==> src/rtl/seg_pkg.sv <==
// Shared definitions for the 7-segment count sequencer.
//   state_e    : sequencer mode (MANUAL stepping or AUTO stepping)
//   DIR_UP     : synchronised dir level that selects counting up
//   seg_code_t : 2-bit {A,B} code presented to the decoder
//   step_code  : modulo-4 advance of a code in the requested direction
package seg_pkg;

  typedef enum logic {
    ST_MANUAL = 1'b0,
    ST_AUTO   = 1'b1
  } state_e;

  localparam logic DIR_UP = 1'b1;

  typedef logic [1:0] seg_code_t;

  // The 2-bit result truncation provides the 3->0 and 0->3 wrap.
  function automatic seg_code_t step_code(input seg_code_t code, input logic dir);
    if (dir == DIR_UP) begin
      return seg_code_t'(code + 2'd1);
    end
    return seg_code_t'(code - 2'd1);
  endfunction

endpackage

==> src/rtl/btn_debounce.sv <==
// Conditions one raw push-button: 2-FF synchroniser, stability counter and
// rising-edge detector.
//   clk     : system clock
//   rst     : synchronous active-high reset; clears level and any pending press
//   raw_i   : raw asynchronous, bouncing button (1 = pressed)
//   level_o : debounced level
//   press_o : registered one-cycle pulse on each 0->1 edge of the debounced level
module btn_debounce #(
  parameter int DB_CYCLES = 240_000
) (
  input  logic clk,
  input  logic rst,
  input  logic raw_i,
  output logic level_o,
  output logic press_o
);

  localparam int CW = $clog2(DB_CYCLES);
  localparam logic [CW-1:0] CNT_LAST = CW'(DB_CYCLES - 1);

  logic          sync1_q;
  logic          sync2_q;
  logic [CW-1:0] cnt_q;
  logic [CW-1:0] cnt_d;
  logic          level_q;
  logic          level_d;
  logic          prev_q;
  logic          press_q;

  // cnt_q holds how many consecutive samples have disagreed with level_q;
  // the DB_CYCLES-th disagreeing sample flips the level.
  always_comb begin
    cnt_d   = cnt_q;
    level_d = level_q;
    if (sync2_q == level_q) begin
      cnt_d = '0;
    end else if (cnt_q == CNT_LAST) begin
      level_d = sync2_q;
      cnt_d   = '0;
    end else begin
      cnt_d = cnt_q + CW'(1);
    end
  end

  always_ff @(posedge clk) begin
    if (rst) begin
      sync1_q <= 1'b0;
      sync2_q <= 1'b0;
      cnt_q   <= '0;
      level_q <= 1'b0;
      prev_q  <= 1'b0;
      press_q <= 1'b0;
    end else begin
      sync1_q <= raw_i;
      sync2_q <= sync1_q;
      cnt_q   <= cnt_d;
      level_q <= level_d;
      prev_q  <= level_q;
      press_q <= level_q & ~prev_q;
    end
  end

  assign level_o = level_q;
  assign press_o = press_q;

endmodule

==> src/rtl/seg_count_sequencer.sv <==
// Sequences the 2-bit {A,B} code for the board's 7-segment decoder.
// MANUAL mode steps on each debounced btn_step press; AUTO mode steps every
// TICK_DIV cycles. btn_mode toggles the mode, dir selects up/down counting.
//   clk      : system clock
//   rst      : synchronous active-high reset
//   btn_step : raw step button (1 = pressed)
//   btn_mode : raw mode button (1 = pressed)
//   dir      : raw direction level (1 = up, 0 = down)
//   A, B     : registered count MSB / LSB
//   led      : registered mode indicator (1 = AUTO)
//   tick_o   : one-cycle pulse on each AUTO step, aligned with the code change
module seg_count_sequencer
  import seg_pkg::*;
#(
  parameter int TICK_DIV  = 12_000_000,
  parameter int DB_CYCLES = 240_000
) (
  input  logic clk,
  input  logic rst,
  input  logic btn_step,
  input  logic btn_mode,
  input  logic dir,
  output logic A,
  output logic B,
  output logic led,
  output logic tick_o
);

  localparam int PW = $clog2(TICK_DIV);
  localparam logic [PW-1:0] PRE_LAST = PW'(TICK_DIV - 1);

  logic step_press;
  logic mode_press;
  logic step_lvl;
  logic mode_lvl;
  logic unused_lvl;

  logic dir_s1_q;
  logic dir_s2_q;

  state_e        state_q;
  state_e        state_d;
  logic [PW-1:0] presc_q;
  logic [PW-1:0] presc_d;
  seg_code_t     code_q;
  seg_code_t     code_d;
  logic          tick_q;
  logic          tick_d;

  btn_debounce #(.DB_CYCLES(DB_CYCLES)) u_step_db (
    .clk     (clk),
    .rst     (rst),
    .raw_i   (btn_step),
    .level_o (step_lvl),
    .press_o (step_press)
  );

  btn_debounce #(.DB_CYCLES(DB_CYCLES)) u_mode_db (
    .clk     (clk),
    .rst     (rst),
    .raw_i   (btn_mode),
    .level_o (mode_lvl),
    .press_o (mode_press)
  );

  // Debounced levels are not needed here; only the press pulses drive the FSM.
  assign unused_lvl = step_lvl ^ mode_lvl;

  always_comb begin
    state_d = state_q;
    presc_d = presc_q;
    code_d  = code_q;
    tick_d  = 1'b0;
    case (state_q)
      ST_MANUAL: begin
        // Prescaler parked at 0 so AUTO always starts a full period.
        presc_d = '0;
        if (mode_press) begin
          state_d = ST_AUTO;
        end else if (step_press) begin
          code_d = step_code(code_q, dir_s2_q);
        end
      end
      ST_AUTO: begin
        // A mode press beats a coincident terminal count.
        if (mode_press) begin
          state_d = ST_MANUAL;
          presc_d = '0;
        end else if (presc_q == PRE_LAST) begin
          presc_d = '0;
          code_d  = step_code(code_q, dir_s2_q);
          tick_d  = 1'b1;
        end else begin
          presc_d = presc_q + PW'(1);
        end
      end
      default: begin
        state_d = ST_MANUAL;
        presc_d = '0;
      end
    endcase
  end

  always_ff @(posedge clk) begin
    if (rst) begin
      dir_s1_q <= 1'b0;
      dir_s2_q <= 1'b0;
      state_q  <= ST_MANUAL;
      presc_q  <= '0;
      code_q   <= '0;
      tick_q   <= 1'b0;
    end else begin
      dir_s1_q <= dir;
      dir_s2_q <= dir_s1_q;
      state_q  <= state_d;
      presc_q  <= presc_d;
      code_q   <= code_d;
      tick_q   <= tick_d;
    end
  end

  assign A      = code_q[1];
  assign B      = code_q[0];
  assign led    = (state_q == ST_AUTO);
  assign tick_o = tick_q;

endmodule

==> config.mk <==
export PLATFORM = ihp-sg13g2
export DESIGN_NAME = seg_count_sequencer
export DESIGN_NICKNAME = d
export VERILOG_FILES = /design/src/rtl/seg_pkg.sv /design/src/rtl/btn_debounce.sv /design/src/rtl/seg_count_sequencer.sv
export SDC_FILE = /design/constraint.sdc
export NUM_CORES = 1
export LEC_CHECK = 0
export BUFFER_PORTS_ARGS = -buffer_cell sg13g2_buf_4
export CAP_MARGIN = 0
export CORE_ASPECT_RATIO = 2
export CORE_UTILIZATION = 45
export CTS_CLUSTER_SIZE = 4
export DETAILED_ROUTE_END_ITERATION = 10
export PLACE_DENSITY = 0.74
export SLEW_MARGIN = 20
export SYNTH_ARGS = -nofsm -noshare
export SYNTH_HDL_FRONTEND = slang
export SYNTH_SLANG_ARGS = --single-unit
==> constraint.sdc <==
create_clock -name clk -period 2.4 [get_ports clk]
set_input_delay 0.48 -clock clk [delete_from_list [all_inputs] [get_ports clk]]
set_output_delay 0.48 -clock clk [all_outputs]
set_load 0.1 [all_outputs]
# ---- Word-level counts from Yosys, hierarchy flattened
# Index checks and enable logic that the tools add are counted.
dict set report classes {
  n_addsub 5
  mul 0
  div 0
  magnitude_cmp 0
  eq_ne 9
  n_shift 0
  n_mux 22
  bitwise 7
  reduce_logical 6
}
# op count
set op_table {}
lappend op_table {{2-to-1 mux 24 bit} 2}
lappend op_table {{case mux 24 bit (2 select lines)} 1}
lappend op_table {{adder 18 x 1 -> 18 bit (second input constant)} 2}
lappend op_table {{equality test 18 bit (second input constant)} 2}
lappend op_table {{adder 24 x 1 -> 24 bit (second input constant)} 1}
lappend op_table {{equality test 24 bit (second input constant)} 1}
lappend op_table {{2-to-1 mux 2 bit} 7}
lappend op_table {{2-to-1 mux 1 bit} 10}
lappend op_table {{OR reduction 3 bit} 3}
lappend op_table {{NOT 1 bit} 5}
lappend op_table {{inequality test 2 x 1 -> 1 bit (second input constant)} 2}
lappend op_table {{inequality test 2 bit (second input constant)} 2}
lappend op_table {{case mux 2 bit (2 select lines)} 1}
lappend op_table {{AND reduction 2 bit} 2}
lappend op_table {{AND reduction 4 bit} 1}
lappend op_table {{adder 2 x 1 -> 2 bit (second input constant)} 1}
lappend op_table {{bitwise AND 1 bit} 2}
lappend op_table {{equality test 1 bit} 2}
lappend op_table {{case mux 1 bit (2 select lines)} 1}
lappend op_table {{subtractor 2 x 1 -> 2 bit (second input constant)} 1}
dict set report word_totals {
  reg_bits 76
  latchBits 0
  ram_bits 0
  mem_bits_ro 0
  in_bits 5
  output_inout_bits 4
  elab_cells 67
  mem_count 0
}

# ---- Longest topological paths before layout
# Gate-level depths: netlist (run 1).
dict set report depth {
  ltp_word 8
  ltp_mapped 6
  ltp_nobuf 5
}

# ---- By module
# From an unflattened synthesis (run 1), not the netlist that was laid out.
dict set report unflattened {
  hier_cells 377
  area_unflattened_um2 6912.8
}
# mod instances cells_each area_each_um2 seq_area_each_um2
set modules_own_cells {}
lappend modules_own_cells {btn_debounce 2 107 2030.3 1126.7}
lappend modules_own_cells {seg_count_sequencer 1 163 2852.2 1469.7}

# ---- Worst setup path before layout (run 1)
# Ideal clock, no wire load.
dict set report synth_path {
  kind {input to register}
  from {input port rst}
  to {register presc_q[23]}
  setup_time_ps 122
  t_arrival_ps 1113
  t_required_ps 2278
  setup_slack_ps 1166
  path_stages 5
  path_buffers 1
  path_cell_list {inv_1 -> nand3b_1 -> or2_2 -> buf_8 -> nor2_1}
}
# element line_no
set synth_lines {}
lappend synth_lines {{start, declared} seg_count_sequencer.sv:19} ;# input logic rst,
lappend synth_lines {{end signal, assigned} seg_count_sequencer.sv:116} ;# presc_q <= presc_d;
lappend synth_lines {{end, declared} seg_count_sequencer.sv:43} ;# logic [PW-1:0] presc_q;

# ---- Worst setup path after layout (run 1)
dict set report layout_path {
  from {register presc_q[1]}
  to {register presc_q[23]}
}
dict set report layout_between {
  elab_chain_cells 4
  word_cells_on_any_way 5
  cone_classes {add/sub: 1; eq/ne: 1; mux: 3}
}
# element line_no
set layout_rtl {}
lappend layout_rtl {{adder 24 x 1 -> 24 bit / equality test 24 bit (equally long branches)} {seg_count_sequencer.sv:94, seg_count_sequencer.sv:89}}
lappend layout_rtl {{2-to-1 mux 24 bit *} seg_count_sequencer.sv:89} ;# end else if (presc_q == PRE_LAST) begin
lappend layout_rtl {{2-to-1 mux 24 bit *} seg_count_sequencer.sv:86} ;# if (mode_press) begin
lappend layout_rtl {{case mux 24 bit (2 select lines) *} seg_count_sequencer.sv:74} ;# case (state_q)
# Mark *: on every way between the ends. The rest lies on a longest branch, timed or not.
# A chain may end at the register's enable or synchronous reset.

==> results_dict.tcl, run 1 <==
set metrics [dict create \
    fin_crit_ps 1455 \
    wire_per_inst_um 18.99 \
    maxCapViolations 0 \
    finalSetupTns_ps 0 \
    ys_seq_area_share_pct 56.16 \
    post-route-period-util_pct 60.62 \
    post-place-ws_ps 915.2 \
    syn_area_per_cell_um2 18.37 \
    synth.cell_area_mm2 0.006630 \
    dr.pass1.iters 4 \
    dpl-instance-area_mm2 0.007247 \
    cp_slowest_stage_delay_ps 230 \
    wirelength_mm 8.851 \
    fp-row-count 45 \
    drv_fanout 1 \
    numCtsBuffers 17 \
    multiInputGateArea_mm2 0.002736 \
    hold_viol 0 \
    coreArea_mm2 0.01453 \
    ys_warn_count 1 \
    synth-compound-area-share_pct 0.4373 \
    synth_simple_gate_area_share_pct 26.66 \
    yosys_register_bits 76 \
    worstPathBufferInverterCount 1 \
    clock_sinks 76 \
    port_buffers 8 \
    worstHoldPathCells 1 \
    ctsLongestPathBuffers 2 \
    cts_tree "built" \
    worstPathArrival_ps 1620 \
    layout-drive-gt1-share_pct 6.652 \
    clkTransAtPathRegs_ps 30 \
    failed_checks "max-fanout violations" \
    via_count 2483 \
    die_x_um 120.8 \
    synth_area_leaders "dfrbpq_1 56%, nor2_1 7.9%, xor2_1 7.7%" \
    p_leak_nw 446.4 \
    initial_core_util_pct 45.62 \
    first_iter_violations 137 \
    hpwl_mm 6.731 \
    drv_slew 0 \
    peakVddDrop_uv 4778 \
    crit-reg2reg-launch "presc_q[1]" \
    synth_top_flop_cell "dfrbpq_1" \
    end_kind "register" \
    synth_cells 361 \
    taps 0 \
    finalSetupViolCount 0 \
    worst_hold_path_type "reg2reg" \
    antenna_found_initial 0 \
    yosys.area.top_type "dfrbpq_1" \
    htreeDepth 4 \
    die_area_mm2 0.02497 \
    post-cts-setup-buffers 0 \
    r2r_slack_ps 950 \
    grt_pass1_vias 2520 \
    crit_type "reg2reg" \
    start_kind "register" \
    r2r_end "presc_q[23]" \
    ios 9 \
    setup_slack_ps 945.0 \
    fin_area_mm2 0.008018 \
    fin_skew_ps 4.438 \
    whs_ps 230.7 \
    fill_cells 784 \
    clock_latency_ps 290 \
    postCtsHoldBufs 0 \
    grt_pass1_wl_mm 15.24 \
    p_total_mw 3.152 \
    overflow 0 \
    gp_congestion 0.4509 \
    rsz0062_at_grt "false" \
    hold_start "u_mode_db.prev_q" \
    clockRootBuffer "buf_8" \
    synth_comb_area_leader "simple AND/OR/NAND/NOR gates" \
    vias_per_cell 5.328 \
    slowest_stage "and4_1" \
    max_freq_mhz 687.3 \
    die_y_um 206.7 \
    muxShareOfSynthArea_pct 0.8210 \
    ff2ff_path_depth 6 \
    area_growth_pct 20.94 \
    synth-xor-area-share_pct 13.36 \
    drc 0 \
    track_usage_pct 5.564 \
    status "finished, violations left" \
    cp.required_ps 2570 \
    final_cell_mix "76 x dfrbpq_1, 76 x tiehi, 72 x nor2_1" \
    finalNetCount 469 \
    synth_cell_type_count 29 \
    seq_area_mm2 0.003723 \
    power_density_mw_per_mm2 393.2 \
    antennaDiodeCount 0 \
    worst_pin_slew_ps 375.1 \
    path_delay_family "simple AND/OR/NAND/NOR gates" \
    crit_start "presc_q[1]" \
    synth_top_area_share_pct 56.16 \
    cts_resized 0 \
    ant_nets 0 \
    relSlewSlack_pct 85.04 \
    grt_start_max_net_pins 17 \
    path_cells "and4_1 > nand4_1 > nor4_1 > or2_2 > buf_1 > nor2_1" \
    crit_fanout 8 \
    holdPathEnd "u_mode_db.press_o" \
]
metal layers:
| metal | share of wire [%] | vias to the layer above | GRT usage, % | routed length (um) |
|---|---|---|---|---|
| Metal5 | 0 | - | 0 | 0 |
| Metal1 | - | 1395 | - | - |
| Metal3 | 33 | 41 | 6.957 | 2879 |
| Metal2 | 64 | 1047 | 16.25 | 5695 |
| Metal4 | 3.1 | 0 | 0 | 276 |
registers in the layout (all words and copies together) (netlist names):
name / flops
presc_q: 24
u_mode_db.cnt_q: 18
u_step_db.cnt_q: 18
code_q: 2
dir_s1_q: 1
dir_s2_q: 1
led: 1
tick_o: 1
u_mode_db.level_o: 1
u_mode_db.press_o: 1
u_mode_db.prev_q: 1
u_mode_db.sync1_q: 1
u_mode_db.sync2_q: 1
u_step_db.level_o: 1
u_step_db.press_o: 1
u_step_db.prev_q: 1
u_step_db.sync1_q: 1
u_step_db.sync2_q: 1
per-stage QoR:
stage / instances / utilization (%)
final: 466 / 55.17
after global routing: 466 / 55.17
after CTS: 466 / 55.17
after detailed placement: 445 / 49.86
after global placement: 445 / 49.86
after floorplan: 436 / -
synthesized netlist by cell type (6+ instances only):
cell	instances
inv_1	10
and2_1	9
nand2_1	20
dfrbpq_1	76
xor2_1	35
nand2b_1	6
nand4_1	22
nor2_1	72
nor3_1	7
nor2b_1	13
xnor2_1	26
and3_1	6
nand3_1	26
worst max path at each step:
stage / to / slack [ps] / depth (start not counted)
after detailed placement: u_step_db.cnt_q[13] / 920 / 7
final: presc_q[23] / 950 / 6
after global routing: presc_q[23] / 750 / 6
after CTS: presc_q[23] / 940 / 6
after floorplan: presc_q[23] / 1170 / 5
after global placement: u_step_db.cnt_q[15] / 960 / 7
area by class of cell:
cell class	instances	share of cell area (%)
flip-flops and latches	76	46.44
multi-input cells	266	34.13
clock buffers	17	9.346
tie cells	76	6.879
repair buffers	17	2.263
inverters	10	0.6789
clock inverters	4	0.2716
logic make-up after synthesis:
family	count (synthesis)
other	1
DFF	76
xor gates and xnor gates	61
and+or+nand+nor	199
AOI/OAI and AO/OA	3
muxes	3
buffers and inverters	18
power breakdown:
part	switching (mW)	internal, mW
clock network	0.399	1.00
registers	0.00202	1.72
logic	0.0217	0.00805
No activity file was read; power rests on OpenSTA's default activity.
==> run 2, diff against run 1 <==
--- a/config.mk
+++ b/config.mk
@@ -11,7 +11,7 @@
 export CORE_UTILIZATION = 45
 export CTS_CLUSTER_SIZE = 4
 export DETAILED_ROUTE_END_ITERATION = 10
-export PLACE_DENSITY = 0.74
+export PLACE_DENSITY = 0.76
 export SLEW_MARGIN = 20
 export SYNTH_ARGS = -nofsm -noshare
 export SYNTH_HDL_FRONTEND = slang
==> constraint.sdc (replaced) <==
create_clock -name clk -period 1.3 [get_ports clk]
set_input_delay 0.26 -clock clk [delete_from_list [all_inputs] [get_ports clk]]
set_output_delay 0.26 -clock clk [all_outputs]
set_load 0.1 [all_outputs]
==> run 2 against run 1 <==
Critical path type unchanged; register-to-register slack got worse by 860 ps; the flow still finishes with violations (max-fanout violations); power is 85% higher; sequential power is 85% higher; cell count up 4.9%.
==> results_dict.tcl, run 2 (synthesized netlist as in run 1, its figures left out) <==
set metrics [dict create \
    status "finished, violations left" \
    failed_checks "max-fanout violations" \
    multiInputGateArea_mm2 0.002763 \
    crit_type "reg2reg" \
    final_util_pct 56.83 \
    taps 0 \
    antenna_found_initial 0 \
    clkTransAtPathRegs_ps 30 \
    worstPathBufferInverterCount 1 \
    gp_congestion 0.4445 \
    overflow 0 \
    r2r_slack_ps 80 \
    seq_area_mm2 0.003725 \
    r2r_end "code_q[1]" \
    hold_viol 0 \
    wire_per_inst_um 18.81 \
    antennaDiodeCount 0 \
    die_x_um 120.8 \
    cp_slowest_stage_delay_ps 210 \
    fill_cells 781 \
    grt_pass1_wl_mm 15.20 \
    final_cell_mix "76 x tiehi, 75 x dfrbpq_1, 72 x nor2_1" \
    worst_hold_path_type "in2reg" \
    post-route-period-util_pct 93.47 \
    worstPathArrival_ps 1380 \
    finalNetCount 492 \
    path_cells "and4_1 > nand4_1 > nor4_2 > buf_1 > mux2_1 > o21ai_1" \
    wirelength_mm 9.196 \
    drc 0 \
    clockRootBuffer "buf_8" \
    start_kind "register" \
    initial_core_util_pct 45.62 \
    reg_top3 "presc_q: 24 flops, u_mode_db.cnt_q: 18 flops, u_step_db.cnt_q: 18 flops" \
    clock_sinks 76 \
    finalSetupViolCount 0 \
    max_freq_mhz 823.0 \
    fp-row-count 45 \
    layout.cells.non_filler 489 \
    largest_reg_flops 24 \
    grt_start_max_net_pins 17 \
    peakVddDrop_uv 3608 \
    clock_latency_ps 290 \
    numCtsBuffers 17 \
    port_buffers 8 \
    crit-reg2reg-launch "presc_q[2]" \
    layout-drive-gt1-share_pct 8.384 \
    fin_crit_ps 1215 \
    cts_tree "built" \
    ctsLongestPathBuffers 2 \
    slowest_stage "dfrbpq_1" \
    hpwl_mm 6.912 \
    worst_pin_slew_ps 277.4 \
    drv_slew 0 \
    crit_start "presc_q[2]" \
    drv_fanout 1 \
    crit_fanout 4 \
    end_kind "register" \
    ff2ff_path_depth 6 \
    grt_pass1_vias 2524 \
    final_common_cell "tiehi" \
    ios 9 \
    htreeDepth 4 \
    worstHoldPathCells 2 \
    area_growth_pct 24.58 \
    track_usage_pct 5.593 \
    cp.required_ps 1470 \
    dr.pass1.iters 4 \
    place_inst 455 \
    dpl-instance-area_mm2 0.007354 \
    via_count 2536 \
    fin_skew_ps 5.764 \
    p_leak_nw 434.8 \
    postCtsHoldBufs 0 \
    hold_start "dir" \
    power_density_mw_per_mm2 705.4 \
    fin_area_mm2 0.008259 \
    path_delay_family "simple AND/OR/NAND/NOR gates" \
    top_register "presc_q" \
    die_y_um 206.7 \
    maxCapViolations 0 \
    coreArea_mm2 0.01453 \
    relSlewSlack_pct 88.94 \
    first_iter_violations 172 \
    holdPathEnd "dir_s1_q" \
    vias_per_cell 5.186 \
    die_area_mm2 0.02497 \
    ant_nets 0 \
    p_total_mw 5.826 \
]
-- run 2: worst max-delay path by stage --
stage                        to  slack (ps)  cells after the start
detailed placement   presc_q[8]          30                      6
global placement    presc_q[14]         100                      6
floorplan           presc_q[23]          70                      4
finish                code_q[1]          80                      6
global route          code_q[1]        -0.5                      6
CTS                  presc_q[8]          20                      6
-- run 2: area by class of cell --
class	count	area share, %
Inverter	10	0.6591
Sequential cell	76	45.10
Timing Repair Buffer	40	4.767
Multi-Input combinational cell	266	33.46
Clock buffer	17	9.073
Tie cell	76	6.678
Clock inverter	4	0.2636
-- run 2: layer usage --
layer,global-route usage [%],routed length [um],up-vias,part of all wire (%)
Metal3,6.297,2788,20,30
Metal4,0,131,0,1.4
Metal1,-,-,1446,-
Metal2,17.21,6276,1070,68
Metal5,0,0,-,0
-- run 2: where the power goes --
part | total, mW | switching, mW | internal [mW]
Clock | 2.59 | 0.741 | 1.85
Sequential | 3.18 | 0.00321 | 3.18
Combinational | 0.0568 | 0.0412 | 0.0155
-- run 2: worst register-to-register path, stage delays in order (launching register included) --
cell,delay [ps]
dfrbpq_1,210
and4_1,200
nand4_1,150
nor4_2,180
buf_1,140
mux2_1,170
o21ai_1,40
-- run 2: what timing repair did --
item                                    in CTS  in global routing
gates resized for setup                      0                  6
endpoints found under the setup margin       0                 50
setup buffers                                0                 13
-- run 2: through the flow --
| step | hold WS (ps) | TNS, ps | setup WS (ps) |
|---|---|---|---|
| 2_1_floorplan | 214.4 | 0 | 69.38 |
| 3_3_place_gp | 220.3 | 0 | 96.17 |
| 3_5_place_dp | 224.4 | 0 | 27.08 |
| 4_1_cts | 96.11 | 0 | 18.46 |
| 5_1_grt | 84.52 | -0.4899 | -0.4899 |
| 6_report | 115.8 | 0 | 84.93 |
==> run 3, diff against run 2 <==
--- a/config.mk
+++ b/config.mk
@@ -8,10 +8,10 @@
 export BUFFER_PORTS_ARGS = -buffer_cell sg13g2_buf_4
 export CAP_MARGIN = 0
 export CORE_ASPECT_RATIO = 2
-export CORE_UTILIZATION = 45
+export CORE_UTILIZATION = 55
 export CTS_CLUSTER_SIZE = 4
 export DETAILED_ROUTE_END_ITERATION = 10
-export PLACE_DENSITY = 0.76
+export PLACE_DENSITY = 0.89
 export SLEW_MARGIN = 20
 export SYNTH_ARGS = -nofsm -noshare
 export SYNTH_HDL_FRONTEND = slang
==> run 3 against run 2 <==
The run still ends with max-fanout violations unresolved; utilization grew 13 points; critical path depth shrank 1; clock power about the same; clock-buffer cell count stayed put; global-route usage up 1.5 points; cell count decreased by 1.4%; flip-flop and latch count is the same; wire length is 8.5% higher; final area down 1.1%; worst setup slack lost 41 ps; critical path type unchanged; largest cell class unchanged; largest power group unchanged; highest routed layer unchanged.
==> results_dict.tcl, run 3 (synthesized netlist as in run 1, its figures left out) <==
set metrics [dict create \
    crit-reg2reg-launch "presc_q[13]" \
    r2r_slack_ps 40 \
    holdPathEnd "dir_s1_q" \
    r2r_end "presc_q[18]" \
    track_usage_pct 7.049 \
    power_density_mw_per_mm2 713.2 \
    p_leak_nw 265.0 \
    worstHoldPathCells 2 \
    layout-drive-gt1-share_pct 8.091 \
    worst_pin_slew_ps 319.0 \
    ctsLongestPathBuffers 2 \
    clkTransAtPathRegs_ps 30 \
    ant_nets 0 \
    rsz0062_at_grt "true" \
    status "finished, violations left" \
    drc 0 \
    final_cell_mix "76 x dfrbpq_1, 76 x tiehi, 72 x nor2_1" \
    die_area_mm2 0.02143 \
    port_buffers 8 \
    wire_per_inst_um 20.71 \
    clockRootBuffer "buf_8" \
    relSlewSlack_pct 87.28 \
    reg_top3 "presc_q: 24 flops, u_mode_db.cnt_q: 18 flops, u_step_db.cnt_q: 18 flops" \
    area_growth_pct 23.26 \
    fin_crit_ps 1256 \
    grt_pass1_vias 2623 \
    die_y_um 190.3 \
    cp.required_ps 1470 \
    vias_per_cell 5.566 \
    fill_cells 534 \
    overflow 0 \
    dr.pass1.iters 4 \
    hold_start "rst" \
    wirelength_mm 9.980 \
    multiInputGateArea_mm2 0.002758 \
    drv_fanout 1 \
    p_total_mw 5.828 \
    finalNetCount 485 \
    max_freq_mhz 796.1 \
    place_inst 455 \
    drv_slew 0 \
    antenna_found_initial 0 \
    clock_latency_ps 300 \
    taps 0 \
    fp-row-count 40 \
    crit_type "reg2reg" \
    maxCapViolations 0 \
    finalSetupViolCount 0 \
    coreArea_mm2 0.01168 \
    fin_skew_ps 8.398 \
    via_count 2683 \
    largest_reg_flops 24 \
    setup_slack_ps 43.80 \
    crit_fanout 8 \
    post-route-period-util_pct 96.63 \
    worstPathArrival_ps 1420 \
    dpl-instance-area_mm2 0.007332 \
    grt_start_max_net_pins 17 \
    hold_viol 0 \
    seq_area_mm2 0.003723 \
    initial_core_util_pct 56.74 \
    numCtsBuffers 17 \
    antennaDiodeCount 0 \
    failed_checks "max-fanout violations" \
    cts_tree "built" \
    gp_congestion 0.4633 \
    die_x_um 112.6 \
    first_iter_violations 197 \
    worst_hold_path_type "in2reg" \
    grt_pass1_wl_mm 16.39 \
    fin_area_mm2 0.008172 \
    post-place-ws_ps -56.10 \
    hpwl_mm 7.408 \
    ff2ff_path_depth 5 \
    layout.cells.non_filler 482 \
    clock_sinks 76 \
    ios 9 \
    htreeDepth 4 \
    peakVddDrop_uv 6321 \
    top_register "presc_q" \
    start_kind "register" \
    end_kind "register" \
]
## run 3: how the worst max path moves through the flow
stage	from	slack, ps	endpoint	depth (start not counted)
floorplan	led	70	presc_q[23]	4
global placement	presc_q[1]	40	presc_q[2]	6
detailed placement	presc_q[1]	-60	presc_q[1]	6
CTS	presc_q[1]	20	presc_q[1]	6
global route	presc_q[13]	-60	presc_q[18]	5
finish	presc_q[13]	40	presc_q[18]	5
## run 3: per-layer routing
layer | vias up | track usage, % | wire length, um
Metal5 | - | 0 | 0
Metal1 | 1426 | - | -
Metal2 | 1156 | 22.10 | 6547
Metal3 | 101 | 7.391 | 2853
Metal4 | 0 | 0.3474 | 579
## run 3: metrics by stage
stage | utilization, % | hold slack, ps | TNS, ps
after floorplan | - | 214.4 | 0
after global placement | 62.75 | 221.0 | 0
after detailed placement | 62.75 | 229.1 | -579.9
after CTS | 69.50 | 91.66 | 0
after global routing | 69.94 | 91.34 | -421.0
final | 69.94 | 109.7 | 0
## run 3: what timing repair did
| item | 4_1_cts | 5_1_grt |
|---|---|---|
| resized for setup | 1 | 3 |
| gates cloned | 0 | 0 |
| hold buffers | 0 | 0 |
| setup buffers | 1 | 5 |
| pin swaps | 1 | 5 |
| hold endpoints to repair | 0 | 0 |
| setup endpoints to repair | 15 | 21 |
## run 3: layout make-up
type | instances | area share [%]
clock buffers | 17 | 9.170
flip-flops and latches | 76 | 45.56
inverters | 10 | 0.6661
tie cells | 76 | 6.750
clock inverters | 4 | 0.2664
multi-input cells | 266 | 33.75
repair buffers | 33 | 3.841
## run 3: worst max-delay path: stages, from the launching register on
cell and delay (ps):
dfrbpq_1 220, nand4_1 180, nor3_2 300, nand4_1 220
xor2_1 140, nor2_1 80
## run 3: report_power, final
part | internal (mW) | total, mW | switching (mW)
clock network | 1.85 | 2.59 | 0.742
logic | 0.0154 | 0.0583 | 0.0429
registers | 3.18 | 3.18 | 0.00352
total | 5.04 | 5.83 | 0.788
